[src/rtl/axi4_lite_slave_regs.sv]
// axi4_lite_slave_regs: AXI4-Lite slave endpoint with a bank of REG_NUM
// software-visible 32-bit registers. The write channels are buffered
// independently, and byte strobes are applied when a write commits.
// Every register is exported in parallel on reg_out.
// Optional feature macro: AXI_REGS_SLVERR_EN. When it is defined, an access
// with addr[1:0] != 0 is answered with SLVERR and has no effect on the registers.
module axi4_lite_slave_regs #(
  parameter int ADDR_WIDTH = 32,
  parameter int DATA_WIDTH = 32,
  parameter int REG_NUM    = 8
) (
  input  logic                          clk,
  input  logic                          rst_n,
  input  logic [ADDR_WIDTH-1:0]         s_awaddr,
  input  logic                          s_awvalid,
  output logic                          s_awready,
  input  logic [DATA_WIDTH-1:0]         s_wdata,
  input  logic [DATA_WIDTH/8-1:0]       s_wstrb,
  input  logic                          s_wvalid,
  output logic                          s_wready,
  output logic [1:0]                    s_bresp,
  output logic                          s_bvalid,
  input  logic                          s_bready,
  input  logic [ADDR_WIDTH-1:0]         s_araddr,
  input  logic                          s_arvalid,
  output logic                          s_arready,
  output logic [DATA_WIDTH-1:0]         s_rdata,
  output logic [1:0]                    s_rresp,
  output logic                          s_rvalid,
  input  logic                          s_rready,
  output logic [REG_NUM*DATA_WIDTH-1:0] reg_out
);

  localparam int IDX_W  = $clog2(REG_NUM);
  localparam int STRB_W = DATA_WIDTH / 8;

  logic [DATA_WIDTH-1:0] regs_q [REG_NUM];
  logic [DATA_WIDTH-1:0] regs_d [REG_NUM];

  logic                  awFull_q;
  logic [IDX_W-1:0]      awIdx_q;
  logic                  wFull_q;
  logic [DATA_WIDTH-1:0] wData_q;
  logic [STRB_W-1:0]     wStrb_q;
  logic                  bValid_q;
  logic                  rValid_q;
  logic [DATA_WIDTH-1:0] rData_q;

  logic                  awHs;
  logic                  wHs;
  logic                  arHs;
  logic                  commit;
  logic                  writeEnable;
  logic [IDX_W-1:0]      awIdxIn;
  logic [IDX_W-1:0]      arIdxIn;
  logic [IDX_W-1:0]      commitIdx;
  logic [DATA_WIDTH-1:0] commitData;
  logic [STRB_W-1:0]     commitStrb;

  // The ready outputs depend only on the buffer and response state, so
  // they never combinationally follow the valid inputs.
  assign s_awready = !awFull_q && !bValid_q;
  assign s_wready  = !wFull_q && !bValid_q;
  assign s_arready = !rValid_q;

  assign awHs = s_awvalid && s_awready;
  assign wHs  = s_wvalid && s_wready;
  assign arHs = s_arvalid && s_arready;

  // Addresses alias across the decoded window because only the index
  // bits select a register.
  assign awIdxIn = s_awaddr[IDX_W+1:2];
  assign arIdxIn = s_araddr[IDX_W+1:2];

  // A write commits as soon as address and data are both available. Each
  // of them can come from its buffer or from a handshake in this cycle.
  assign commit     = (awFull_q || awHs) && (wFull_q || wHs);
  assign commitIdx  = awFull_q ? awIdx_q : awIdxIn;
  assign commitData = wFull_q ? wData_q : s_wdata;
  assign commitStrb = wFull_q ? wStrb_q : s_wstrb;

`ifdef AXI_REGS_SLVERR_EN
  logic       awErr_q;
  logic       awErrIn;
  logic       arErrIn;
  logic       commitErr;
  logic [1:0] bResp_q;
  logic [1:0] rResp_q;
  logic       unusedAddr;

  assign awErrIn     = (s_awaddr[1:0] != 2'b00);
  assign arErrIn     = (s_araddr[1:0] != 2'b00);
  assign commitErr   = awFull_q ? awErr_q : awErrIn;
  assign writeEnable = commit && !commitErr;
  assign s_bresp     = bResp_q;
  assign s_rresp     = rResp_q;
  assign unusedAddr  = ^{s_awaddr[ADDR_WIDTH-1:IDX_W+2], s_araddr[ADDR_WIDTH-1:IDX_W+2]};

  // The misalignment flag of a buffered address travels with that address.
  always_ff @(posedge clk or negedge rst_n) begin
    if (!rst_n) begin
      awErr_q <= 1'b0;
    end else if (awHs && !commit) begin
      awErr_q <= awErrIn;
    end
  end

  // The write response code is captured at commit and held until the B handshake.
  always_ff @(posedge clk or negedge rst_n) begin
    if (!rst_n) begin
      bResp_q <= 2'b00;
    end else if (commit) begin
      bResp_q <= commitErr ? 2'b10 : 2'b00;
    end
  end

  // The read response code is captured on the AR handshake, together with the data.
  always_ff @(posedge clk or negedge rst_n) begin
    if (!rst_n) begin
      rResp_q <= 2'b00;
    end else if (arHs) begin
      rResp_q <= arErrIn ? 2'b10 : 2'b00;
    end
  end
`else
  logic unusedAddr;

  assign writeEnable = commit;
  assign s_bresp     = 2'b00;
  assign s_rresp     = 2'b00;
  assign unusedAddr  = ^{s_awaddr[ADDR_WIDTH-1:IDX_W+2], s_awaddr[1:0],
                         s_araddr[ADDR_WIDTH-1:IDX_W+2], s_araddr[1:0]};
`endif

  // The AW buffer holds an address that arrived before its data. It is
  // emptied by the commit that consumes the address.
  always_ff @(posedge clk or negedge rst_n) begin
    if (!rst_n) begin
      awFull_q <= 1'b0;
      awIdx_q  <= '0;
    end else if (commit) begin
      awFull_q <= 1'b0;
    end else if (awHs) begin
      awFull_q <= 1'b1;
      awIdx_q  <= awIdxIn;
    end
  end

  // The W buffer holds data and strobes that arrived before their address.
  always_ff @(posedge clk or negedge rst_n) begin
    if (!rst_n) begin
      wFull_q <= 1'b0;
      wData_q <= '0;
      wStrb_q <= '0;
    end else if (commit) begin
      wFull_q <= 1'b0;
    end else if (wHs) begin
      wFull_q <= 1'b1;
      wData_q <= s_wdata;
      wStrb_q <= s_wstrb;
    end
  end

  // Strobe merge: enabled bytes take the new data and all other bytes keep their value.
  always_comb begin
    regs_d = regs_q;
    if (writeEnable) begin
      for (int b = 0; b < STRB_W; b++) begin
        if (commitStrb[b]) begin
          regs_d[commitIdx][8*b +: 8] = commitData[8*b +: 8];
        end
      end
    end
  end

  // The register bank is cleared by reset and otherwise follows the merged next state.
  always_ff @(posedge clk or negedge rst_n) begin
    if (!rst_n) begin
      for (int i = 0; i < REG_NUM; i++) begin
        regs_q[i] <= '0;
      end
    end else begin
      regs_q <= regs_d;
    end
  end

  // B valid rises at commit and stays high until the master accepts the response.
  always_ff @(posedge clk or negedge rst_n) begin
    if (!rst_n) begin
      bValid_q <= 1'b0;
    end else if (commit) begin
      bValid_q <= 1'b1;
    end else if (bValid_q && s_bready) begin
      bValid_q <= 1'b0;
    end
  end

  // Read data is taken from the current register state. A write that
  // commits on the same edge is therefore not visible in this read.
  always_ff @(posedge clk or negedge rst_n) begin
    if (!rst_n) begin
      rValid_q <= 1'b0;
      rData_q  <= '0;
    end else if (arHs) begin
      rValid_q <= 1'b1;
`ifdef AXI_REGS_SLVERR_EN
      rData_q  <= arErrIn ? '0 : regs_q[arIdxIn];
`else
      rData_q  <= regs_q[arIdxIn];
`endif
    end else if (rValid_q && s_rready) begin
      rValid_q <= 1'b0;
    end
  end

  assign s_bvalid = bValid_q;
  assign s_rvalid = rValid_q;
  assign s_rdata  = rData_q;

  for (genvar i = 0; i < REG_NUM; i++) begin : g_regOut
    assign reg_out[DATA_WIDTH*i +: DATA_WIDTH] = regs_q[i];
  end

endmodule

[config.mk]
export PLATFORM = ihp-sg13g2
export DESIGN_NAME = axi4_lite_slave_regs
export DESIGN_NICKNAME = d
export VERILOG_FILES = /design/src/rtl/axi4_lite_slave_regs.sv
export SDC_FILE = /design/constraint.sdc
export NUM_CORES = 1
export LEC_CHECK = 0
export ABC_AREA = 0
export BUFFER_PORTS_ARGS = -buffer_cell sg13g2_buf_4
export CAP_MARGIN = 30
export CORE_AREA = 22 22 288 291
export DETAILED_ROUTE_END_ITERATION = 7
export DIE_AREA = 0 0 310 313
export GPL_TIMING_DRIVEN = 1
export PLACE_DENSITY = 0.68
export SLEW_MARGIN = 20
export SYNTH_ARGS = -nofsm -noshare
export SYNTH_HDL_FRONTEND = slang
export SYNTH_SLANG_ARGS = --single-unit
[constraint.sdc]
create_clock -name clk -period 1.65 [get_ports clk]
set_clock_uncertainty 0.15 [all_clocks]
set_input_delay 0.165 -clock clk [delete_from_list [all_inputs] [get_ports clk]]
set_output_delay 0.165 -clock clk [all_outputs]
set_load 0.01 [all_outputs]
==> impl_metrics.tcl, run 1 <==
set metrics [dict create \
    slew_headroom 0.896 \
    multi_input_area_sq_um 10800 \
    postRouteAntennaNets 0 \
    cp_max_fo 8 \
    cts_tree "done" \
    fp-row-count 70 \
    syn_area_sq_um 28100 \
    grt-ovfl-total 0 \
    fin_crit_sh 0.949 \
    drt_iter0_drc 353 \
    yosysWarnings 1 \
    num_vias 9786 \
    htree_levels 3 \
    hpwl_mm 51.8 \
    synth_ff_type "dfrbpq_1" \
    syn_inst 1045 \
    ir_drop_uv 11400 \
    slew_viol_final 0 \
    grt_usage 0.0900 \
    rsz0062_at_grt "true" \
    regArea_sq_um 16200 \
    grt_pass1_wl_mm 96.9 \
    taps 0 \
    antenna_found_initial 0 \
    portBuffers 341 \
    yosys-top-cells-area "dfrbpq_1 58%, mux2_1 32%, mux4_1 4.3%" \
    worst-setup-path-type "input pin to flop" \
    grt_max_degree 9 \
    fin_crit_ns 1.57 \
    cp-start-kind "input pin" \
    metal3RoutedLength_mm 31.4 \
    fin_area_sq_um 36800 \
    fin_util 0.523 \
    reg2reg_slack_ns 0.11 \
    drv_cap 0 \
    crit_path_end_kind "flop" \
    clock_sinks 331 \
    placed_area_sq_um 33600 \
    worstPathRequired_ns 1.71 \
    p_leak_nw 2470 \
    final_nets 1649 \
    hold_class "input pin to flop" \
    path_clk_slew_ns 0.03 \
    fillers 3536 \
    start_util 0.399 \
    grt_pass1_vias 10900 \
    drt_wl_total_mm 67.8 \
    worst_slew_pin_slew_ns 0.261 \
    core-area_sq_um 70400 \
    arrival_ns 1.63 \
    status "complete, no violations" \
    cts_buffer_depth 3 \
    clock_latency_ns 0.34 \
    die_y_microns 313 \
    wl_metal2_mm 36.0 \
    drcViolationCount 0 \
    cts_root_buf "buf_8" \
    startpoint "s_awaddr[3]" \
    ys_seq_elements 331 \
    die-area_sq_um 97000 \
    finalHoldViolations 0 \
    drt_pass1_iterations 4 \
    synth_top_cell_area_share 0.578 \
    synthTopCellsByCount "491 x mux2_1, 331 x dfrbpq_1, 59 x buf_1" \
    routed_via_density 6.33 \
    setup_viol_count_final 0 \
    layout-drive-gt1-share 0.315 \
    hold_start "s_arvalid" \
    cts_made_buffers 51 \
    place_congestion 0.582 \
    yosysTopAreaCell "dfrbpq_1" \
    ios 404 \
    drv_fanout 0 \
    holdWs_ns 0.0993 \
    wl_metal4_microns 288 \
    synth_seq_area_share 0.578 \
    cellPowerDensity_nw_per_um2 970 \
    synth_cell_type_count 25 \
    die_w_microns 310 \
    syn_avg_cell_area_sq_um 26.9 \
    synth_most_common_cell "mux2_1" \
    r2r-start "awFull_q" \
    avgRoutedWirePerCell_microns 43.8 \
    diodes 0 \
    max_freq_mhz 639 \
    syn_to_final_growth_pct 31.2 \
]
[critical path, stage by stage]
cell and delay, ns:
dlygate4sd3_1 0.40, buf_4 0.10, or2_1 0.11, o21ai_1 0.09, buf_1 0.21, nand4_1 0.16, buf_2 0.22, mux2_1 0.17
[per-layer routing]
metal | share of wire | global-route usage
Metal2 | 0.53 | 0.216
Metal3 | 0.46 | 0.151
Metal4 | 0.0042 | 0.000132
Metal5 | 0 | 0
[layout by cell type (no fill, tap or decap)]
cell type,synthesis,layout
a21o_1,1,1
a21oi_1,2,2
a221oi_1,1,1
a22oi_1,1,1
and2_1,7,7
buf_1,59,81
buf_16,0,49
buf_2,46,61
buf_4,10,358
buf_8,2,18
dfrbpq_1,331,331
dlygate4sd3_1,0,49
inv_1,4,4
mux2_1,491,491
mux4_1,32,32
nand2_1,1,1
nand2b_1,4,4
nand2b_2,1,1
nand3_1,29,29
nand3b_1,4,4
nand4_1,4,4
nor2_1,4,4
nor2b_1,3,3
nor3_1,2,2
o21ai_1,4,4
or2_1,1,1
tielo,1,4
[cell families (layout without fill, tap and decap cells)]
logic type             after synthesis  count (layout)  share of synthesized area
AO/OA/AOI/OAI                        9               9                    0.00330
buffers and inverters              121             620                     0.0378
flip-flops                         331             331                      0.578
multiplexers                       523             523                      0.361
other                                1               4                   0.000259
AND/OR/NAND/NOR                     60              60                     0.0200
[power breakdown]
part / switching [W] / internal (W)
Sequential: 0.00210 / 0.0162
Combinational: 0.00377 / 0.00659
Clock: 0.00239 / 0.00469
[final timing paths]
kind / cells after the start / end
hold / removal: 4 / s_rdata[30]
min in group asynchronous: 2 / reg_out[224]
setup / recovery: 8 / reg_out[158]
max in group asynchronous: 5 / reg_out[70]
hold reg to reg: 1 / wData_q[8]
setup reg to reg: 6 / awIdx_q[1]
[state kept, by name, indices dropped and copies added, names as in the netlist]
signal / flops
awIdx_q: 3
wData_q: 32
reg_out: 256
awFull_q: 1
s_bvalid: 1
wFull_q: 1
s_rvalid: 1
wStrb_q: 4
s_rdata: 32
[repair_timing]
action | CTS | global route
hold endpoints to repair | 49 | 0
hold buffers | 49 | 0
gates resized for setup | 0 | 9
setup buffers | 0 | 1
setup endpoints to repair | 0 | 51
[final cells by class]
class                   count  area share
multi-input cells         592       0.293
repair buffers            558       0.200
tie cells                   4    0.000788
clock buffers              58      0.0661
flip-flops and latches    331       0.440
inverters                   4    0.000591
[through the flow]
| step | std cells | worst slack, ns | TNS [ns] | total power, W |
|---|---|---|---|---|
| floorplan | 1048 | 0.305 | 0 | 0.0227 |
| global placement | 1439 | 0.143 | 0 | 0.0286 |
| detailed placement | 1439 | 0.100 | 0 | 0.0288 |
| CTS | 1546 | 0.0684 | 0 | 0.0360 |
| global route | 1547 | -0.00569 | -0.00569 | 0.0373 |
| finish | 1547 | 0.0849 | 0 | 0.0357 |
Note: power is estimated with default switching activity, not from simulation.
==> run 2: changes to the inputs <==
--- a/config.mk
+++ b/config.mk
@@ -9,7 +9,7 @@
 export BUFFER_PORTS_ARGS = -buffer_cell sg13g2_buf_4
 export CAP_MARGIN = 30
-export CORE_AREA = 22 22 288 291
+export CORE_AREA = 18 18 284 287
 export DETAILED_ROUTE_END_ITERATION = 7
-export DIE_AREA = 0 0 310 313
+export DIE_AREA = 0 0 302 305
 export GPL_TIMING_DRIVEN = 1
 export PLACE_DENSITY = 0.68
--- a/constraint.sdc
+++ b/constraint.sdc
@@ -3,3 +3,3 @@
 set_input_delay 0.165 -clock clk [delete_from_list [all_inputs] [get_ports clk]]
 set_output_delay 0.165 -clock clk [all_outputs]
-set_load 0.01 [all_outputs]
+set_load 0.02 [all_outputs]
==> run 2 against run 1 <==
Compared with the run above:
- sequential cell count unchanged
- die area down 5.1%
- sequential share of layout area grew 0.18 points
- sequential power is essentially flat
- critical path depth unchanged
- register-to-register slack about the same
- global-route usage rose by 0.32 points
- critical path type unchanged
- largest cell class unchanged
- largest power group unchanged
==> impl_metrics.tcl, run 2 (synthesized netlist as in run 1, its figures left out) <==
set metrics [dict create \
    num_vias 9908 \
    antenna_found_initial 0 \
    cp_top_family "buffers and inverters" \
    avgRoutedWirePerCell_microns 43.3 \
    fin_setup_tns_ns 0 \
    worst_slew_pin_slew_ns 0.319 \
    cp_num_buf_inv 4 \
    taps 0 \
    seq_power_share 0.498 \
    fin_crit_sh 0.944 \
    wl_metal2_mm 35.3 \
    cellPowerDensity_nw_per_um2 1010 \
    dp_slack_ns 0.0534 \
    setup_viol_count_final 0 \
    power_frac_clock 0.192 \
    p_leak_nw 2460 \
    drt_pass1_iterations 4 \
    final_nets 1644 \
    start_util 0.400 \
    grt_usage 0.0932 \
    htree_levels 3 \
    grt_pass1_vias 11200 \
    fin_crit_ns 1.56 \
    combPwrFrac 0.310 \
    max_freq_mhz 642 \
    status "complete, no violations" \
    crit_top_cell "buf_2" \
    cts_tree "done" \
    grt-ovfl-total 0 \
    die-area_sq_um 92100 \
    cp_slowest_stage_delay_ns 0.39 \
    crit_chain "dlygate4sd3_1 -> buf_4 -> nand2b_1 -> a221oi_1 -> buf_2 -> nand3_1 -> buf_2 -> mux2_1" \
    path_clk_slew_ns 0.03 \
    holdWs_ns 0.0335 \
    die_y_microns 305 \
    worst-setup-path-type "input pin to flop" \
    cp-start-kind "input pin" \
    cp_max_fo 8 \
    core-area_sq_um 70200 \
    finalHoldViolations 0 \
    clock_sinks 331 \
    portBuffers 341 \
    drv_cap 0 \
    ir_drop_uv 11800 \
    slew_viol_final 0 \
    slew_headroom 0.873 \
    switching_share 0.256 \
    crit_path_end_kind "flop" \
    cts_made_buffers 51 \
    postRouteAntennaNets 0 \
    layout_commonest_cell "mux2_1" \
    drcViolationCount 0 \
    hpwl_mm 50.1 \
    largest_reg_flops 256 \
    hold_class "input pin to asynchronous set/reset pin" \
    arrival_ns 1.61 \
    diodes 0 \
    ios 404 \
    layout-drive-gt1-share 0.311 \
    cp_slowest_cell "dlygate4sd3_1" \
    die_w_microns 302 \
    cts_buffer_depth 3 \
    grt_pass1_wl_mm 96.4 \
    fp-row-count 70 \
    metal3RoutedLength_mm 31.1 \
    syn_to_final_growth_pct 30.7 \
    mostFrequentLayoutCells "491 x mux2_1, 350 x buf_4, 330 x dfrbpq_1, 87 x buf_1, 63 x buf_2" \
    multi_input_area_sq_um 10800 \
    regArea_sq_um 16200 \
    drt_wl_total_mm 66.8 \
    worstPathRequired_ns 1.71 \
    fillers 3552 \
    grt_max_degree 9 \
    routed_via_density 6.43 \
    drt_iter0_drc 438 \
    clock_latency_ns 0.33 \
    setup_ws_ns 0.0926 \
    wl_metal4_microns 397 \
    p_int_w 0.0275 \
    drv_fanout 0 \
    place_congestion 0.567 \
    cts_root_buf "buf_8" \
    rsz0062_at_grt "false" \
    p_switching_w 0.00946 \
]
## run 2: layer usage
layer   track usage  share of wire  vias to the layer above
Metal5            0              0                        -
Metal4     0.000182         0.0059                        0
Metal3        0.156           0.47                       70
Metal2        0.221           0.53                     4787
Metal1            -              -                     5051
## run 2: final timing paths
path                                  start     endpoint  slack (ns)  depth (start not counted)
worst max-delay path               s_wvalid  reg_out[91]        0.09                          8
worst min-delay path                  rst_n  reg_out[23]        0.03                          2
worst max register to register     awFull_q  reg_out[91]        0.12                          7
worst min register to register  s_rdata[18]  s_rdata[18]        0.17                          1
max in group asynchronous             rst_n  reg_out[90]        0.80                          4
min in group clk                s_araddr[2]  s_rdata[24]        0.05                          3
## run 2: worst reg2reg max path, delay by kind of cell (launching register included)
kind                   cells  stage delay [ns]
AOI/OAI and AO/OA          1             0.13
buffers and inverters      3             0.50
DFF                        1             0.23
muxes                      1             0.18
and+or+nand+nor            2             0.22
## run 2: power by group through the flow
stage	combinational (W)	clock (W)	sequential (W)
floorplan	0.00451	0	0.0194
global placement	0.0113	0	0.0184
detailed placement	0.0114	0	0.0185
CTS	0.0116	0.00715	0.0184
global route	0.0122	0.00744	0.0188
finish	0.0114	0.00710	0.0184
## run 2: timing repair
item	4_1_cts	5_1_grt
endpoints found under the hold margin	43	0
hold buffers	46	0
setup buffers	0	2
endpoints found under the setup margin	0	147
gates resized for setup	0	4
## run 2: through the flow
step                      cell area (sq um)   util  std cells  total power (W)
after floorplan                       28100      -       1048           0.0239
after global placement                33500  0.477       1436           0.0297
after detailed placement              33500  0.477       1436           0.0299
after CTS                             36700  0.522       1540           0.0371
after global routing                  36700  0.522       1542           0.0384
final                                 36700  0.522       1542           0.0369
## run 2: final cells by class
class                      instances  area share
sequential                       331       0.442
multi-input combinational        592       0.294
timing repair buffer             553       0.196
clock buffer                      58      0.0664
tie                                4    0.000791
inverter                           4    0.000594
==> run 3: changes to the inputs <==
Settings changed: HOLD_SLACK_MARGIN set to 0.12.
==> run 3 against run 2 <==
Compared with the run above:
- non-clock buffer count up 7
- via count grew 0.27%
- total power increased by 0.12%
- cell area increased by 0.31%
- maximum frequency rose by 0.25%
- utilization up 0.16 points
- critical endpoint unchanged
==> impl_metrics.tcl, run 3 (synthesized netlist as in run 1, its figures left out) <==
set metrics [dict create \
    status "complete, no violations" \
    fin_setup_tns_ns 0 \
    grt_pass1_vias 11200 \
    cp_num_buf_inv 4 \
    cts_buffer_depth 3 \
    p_leak_nw 2460 \
    place_congestion 0.567 \
    cts_made_buffers 51 \
    worst_slew_pin_slew_ns 0.319 \
    final_cells 1549 \
    p_total_w 0.0370 \
    grt_usage 0.0932 \
    cp_top_family "buffers and inverters" \
    slew_headroom 0.873 \
    hold_start "s_rdata[18]" \
    ir_drop_uv 12300 \
    fillers 3540 \
    fin_area_sq_um 36800 \
    postRouteAntennaNets 0 \
    grt_pass1_wl_mm 96.5 \
    drt_wl_total_mm 66.9 \
    crit-reg2reg-capture "reg_out[155]" \
    arrival_ns 1.61 \
    routed_via_density 6.41 \
    setup_viol_count_final 0 \
    portBuffers 341 \
    reg2reg_slack_ns 0.11 \
    clock_sinks 331 \
    fin_crit_ns 1.55 \
    layout_commonest_cell "mux2_1" \
    path_clk_slew_ns 0.03 \
    antenna_found_initial 0 \
    hpwl_mm 50.1 \
    placed_area_sq_um 33500 \
    layout-drive-gt1-share 0.310 \
    fin_crit_sh 0.942 \
    syn_to_final_growth_pct 31.1 \
    grt_max_degree 9 \
    die-area_sq_um 92100 \
    slew_viol_final 0 \
    avgRoutedWirePerCell_microns 43.2 \
    fin_util 0.524 \
    fp-row-count 70 \
    max_freq_mhz 644 \
    whs_path_depth 1 \
    cellPowerDensity_nw_per_um2 1000 \
    diodes 0 \
    drt_pass1_iterations 4 \
    reg2regPathDepth 7 \
    htree_levels 3 \
    worstPathRequired_ns 1.71 \
    drcViolationCount 0 \
    cp_slowest_stage_delay_ns 0.39 \
    clock_latency_ns 0.33 \
    dp_cells 1436 \
    core-area_sq_um 70200 \
    num_vias 9935 \
    grt-busiest-layer "Metal2" \
    rsz0062_at_grt "false" \
    cp_max_fo 8 \
    die_y_microns 305 \
    final_nets 1651 \
    taps 0 \
    crit_top_cell "buf_2" \
    mostFrequentLayoutCells "491 x mux2_1, 350 x buf_4, 330 x dfrbpq_1, 87 x buf_1, 63 x buf_2" \
    cts_tree "done" \
    start_util 0.400 \
    grt-ovfl-total 0 \
    hold_class "flop to flop" \
    drt_iter0_drc 438 \
    grt_use_metal4 0.000182 \
    largest_reg_flops 256 \
    crit_path_end_kind "flop" \
    finalHoldViolations 0 \
    drv_fanout 0 \
    grt_use_metal3 0.157 \
    drv_cap 0 \
    ios 404 \
    cp-start-kind "input pin" \
    min_to "s_rdata[18]" \
    cp_slowest_cell "dlygate4sd3_1" \
    worst-setup-path-type "input pin to flop" \
    cts_root_buf "buf_8" \
    r2r-start "awFull_q" \
    grtUsagemetal2 0.222 \
    crit_chain "dlygate4sd3_1 -> buf_4 -> nand2b_1 -> a221oi_1 -> buf_2 -> nand3_1 -> buf_2 -> mux2_1" \
    die_w_microns 302 \
]
run 3: changes by cell type in the layout (fill, tap and decap cells not counted):
cell,previous run,this run
dlygate4sd3_1,46,53
run 3: cell type report:
class                   count  area, sq um  share of cell area
repair buffers            560         7310               0.199
tie cells                   4         29.0            0.000789
clock buffers              58         2430              0.0662
flip-flops and latches    331        16200               0.441
multi-input cells         592        10800               0.293
inverters                   4         21.8            0.000592
run 3: worst reg2reg max path, stage delays in order (launching register included):
cell,delay (ns)
dfrbpq_1,0.24
buf_2,0.13
or2_1,0.11
o21ai_1,0.13
buf_1,0.15
nand4_1,0.12
buf_2,0.21
mux2_1,0.18
run 3: worst max-delay path by stage:
stage	startpoint	to	slack, ns	cells after the start
after floorplan	s_bvalid	reg_out[208]	0.29	6
after CTS	wFull_q	reg_out[155]	0.04	6
after global routing	awFull_q	reg_out[146]	0.009	7
final	s_wvalid	reg_out[91]	0.1	8
after detailed placement	wFull_q	reg_out[155]	0.05	6
after global placement	wFull_q	reg_out[151]	0.09	6
run 3: where the power goes:
part / switching, W / internal, W
Sequential: 0.00219 / 0.0162
Clock: 0.00241 / 0.00469
Combinational: 0.00486 / 0.00662
run 3: repair_timing:
action	in CTS	in global routing
hold endpoints to repair	292	0
endpoints found under the setup margin	0	147
hold buffers	53	0
setup buffers	0	2
gates resized for setup	0	4
run 3: metal layers:
metal | wire length [microns] | vias up
Metal3 | 31100 | 61
Metal4 | 592 | 0
Metal2 | 35200 | 4811
Metal5 | 0 | -
Metal1 | - | 5063
run 3: stage by stage:
stage          worst slack [ns]  hold WS (ns)
2_1_floorplan             0.287        0.0912
3_3_place_gp             0.0896         0.156
3_5_place_dp             0.0534         0.160
4_1_cts                  0.0447         0.169
5_1_grt                 0.00870         0.177
6_report                 0.0964         0.167
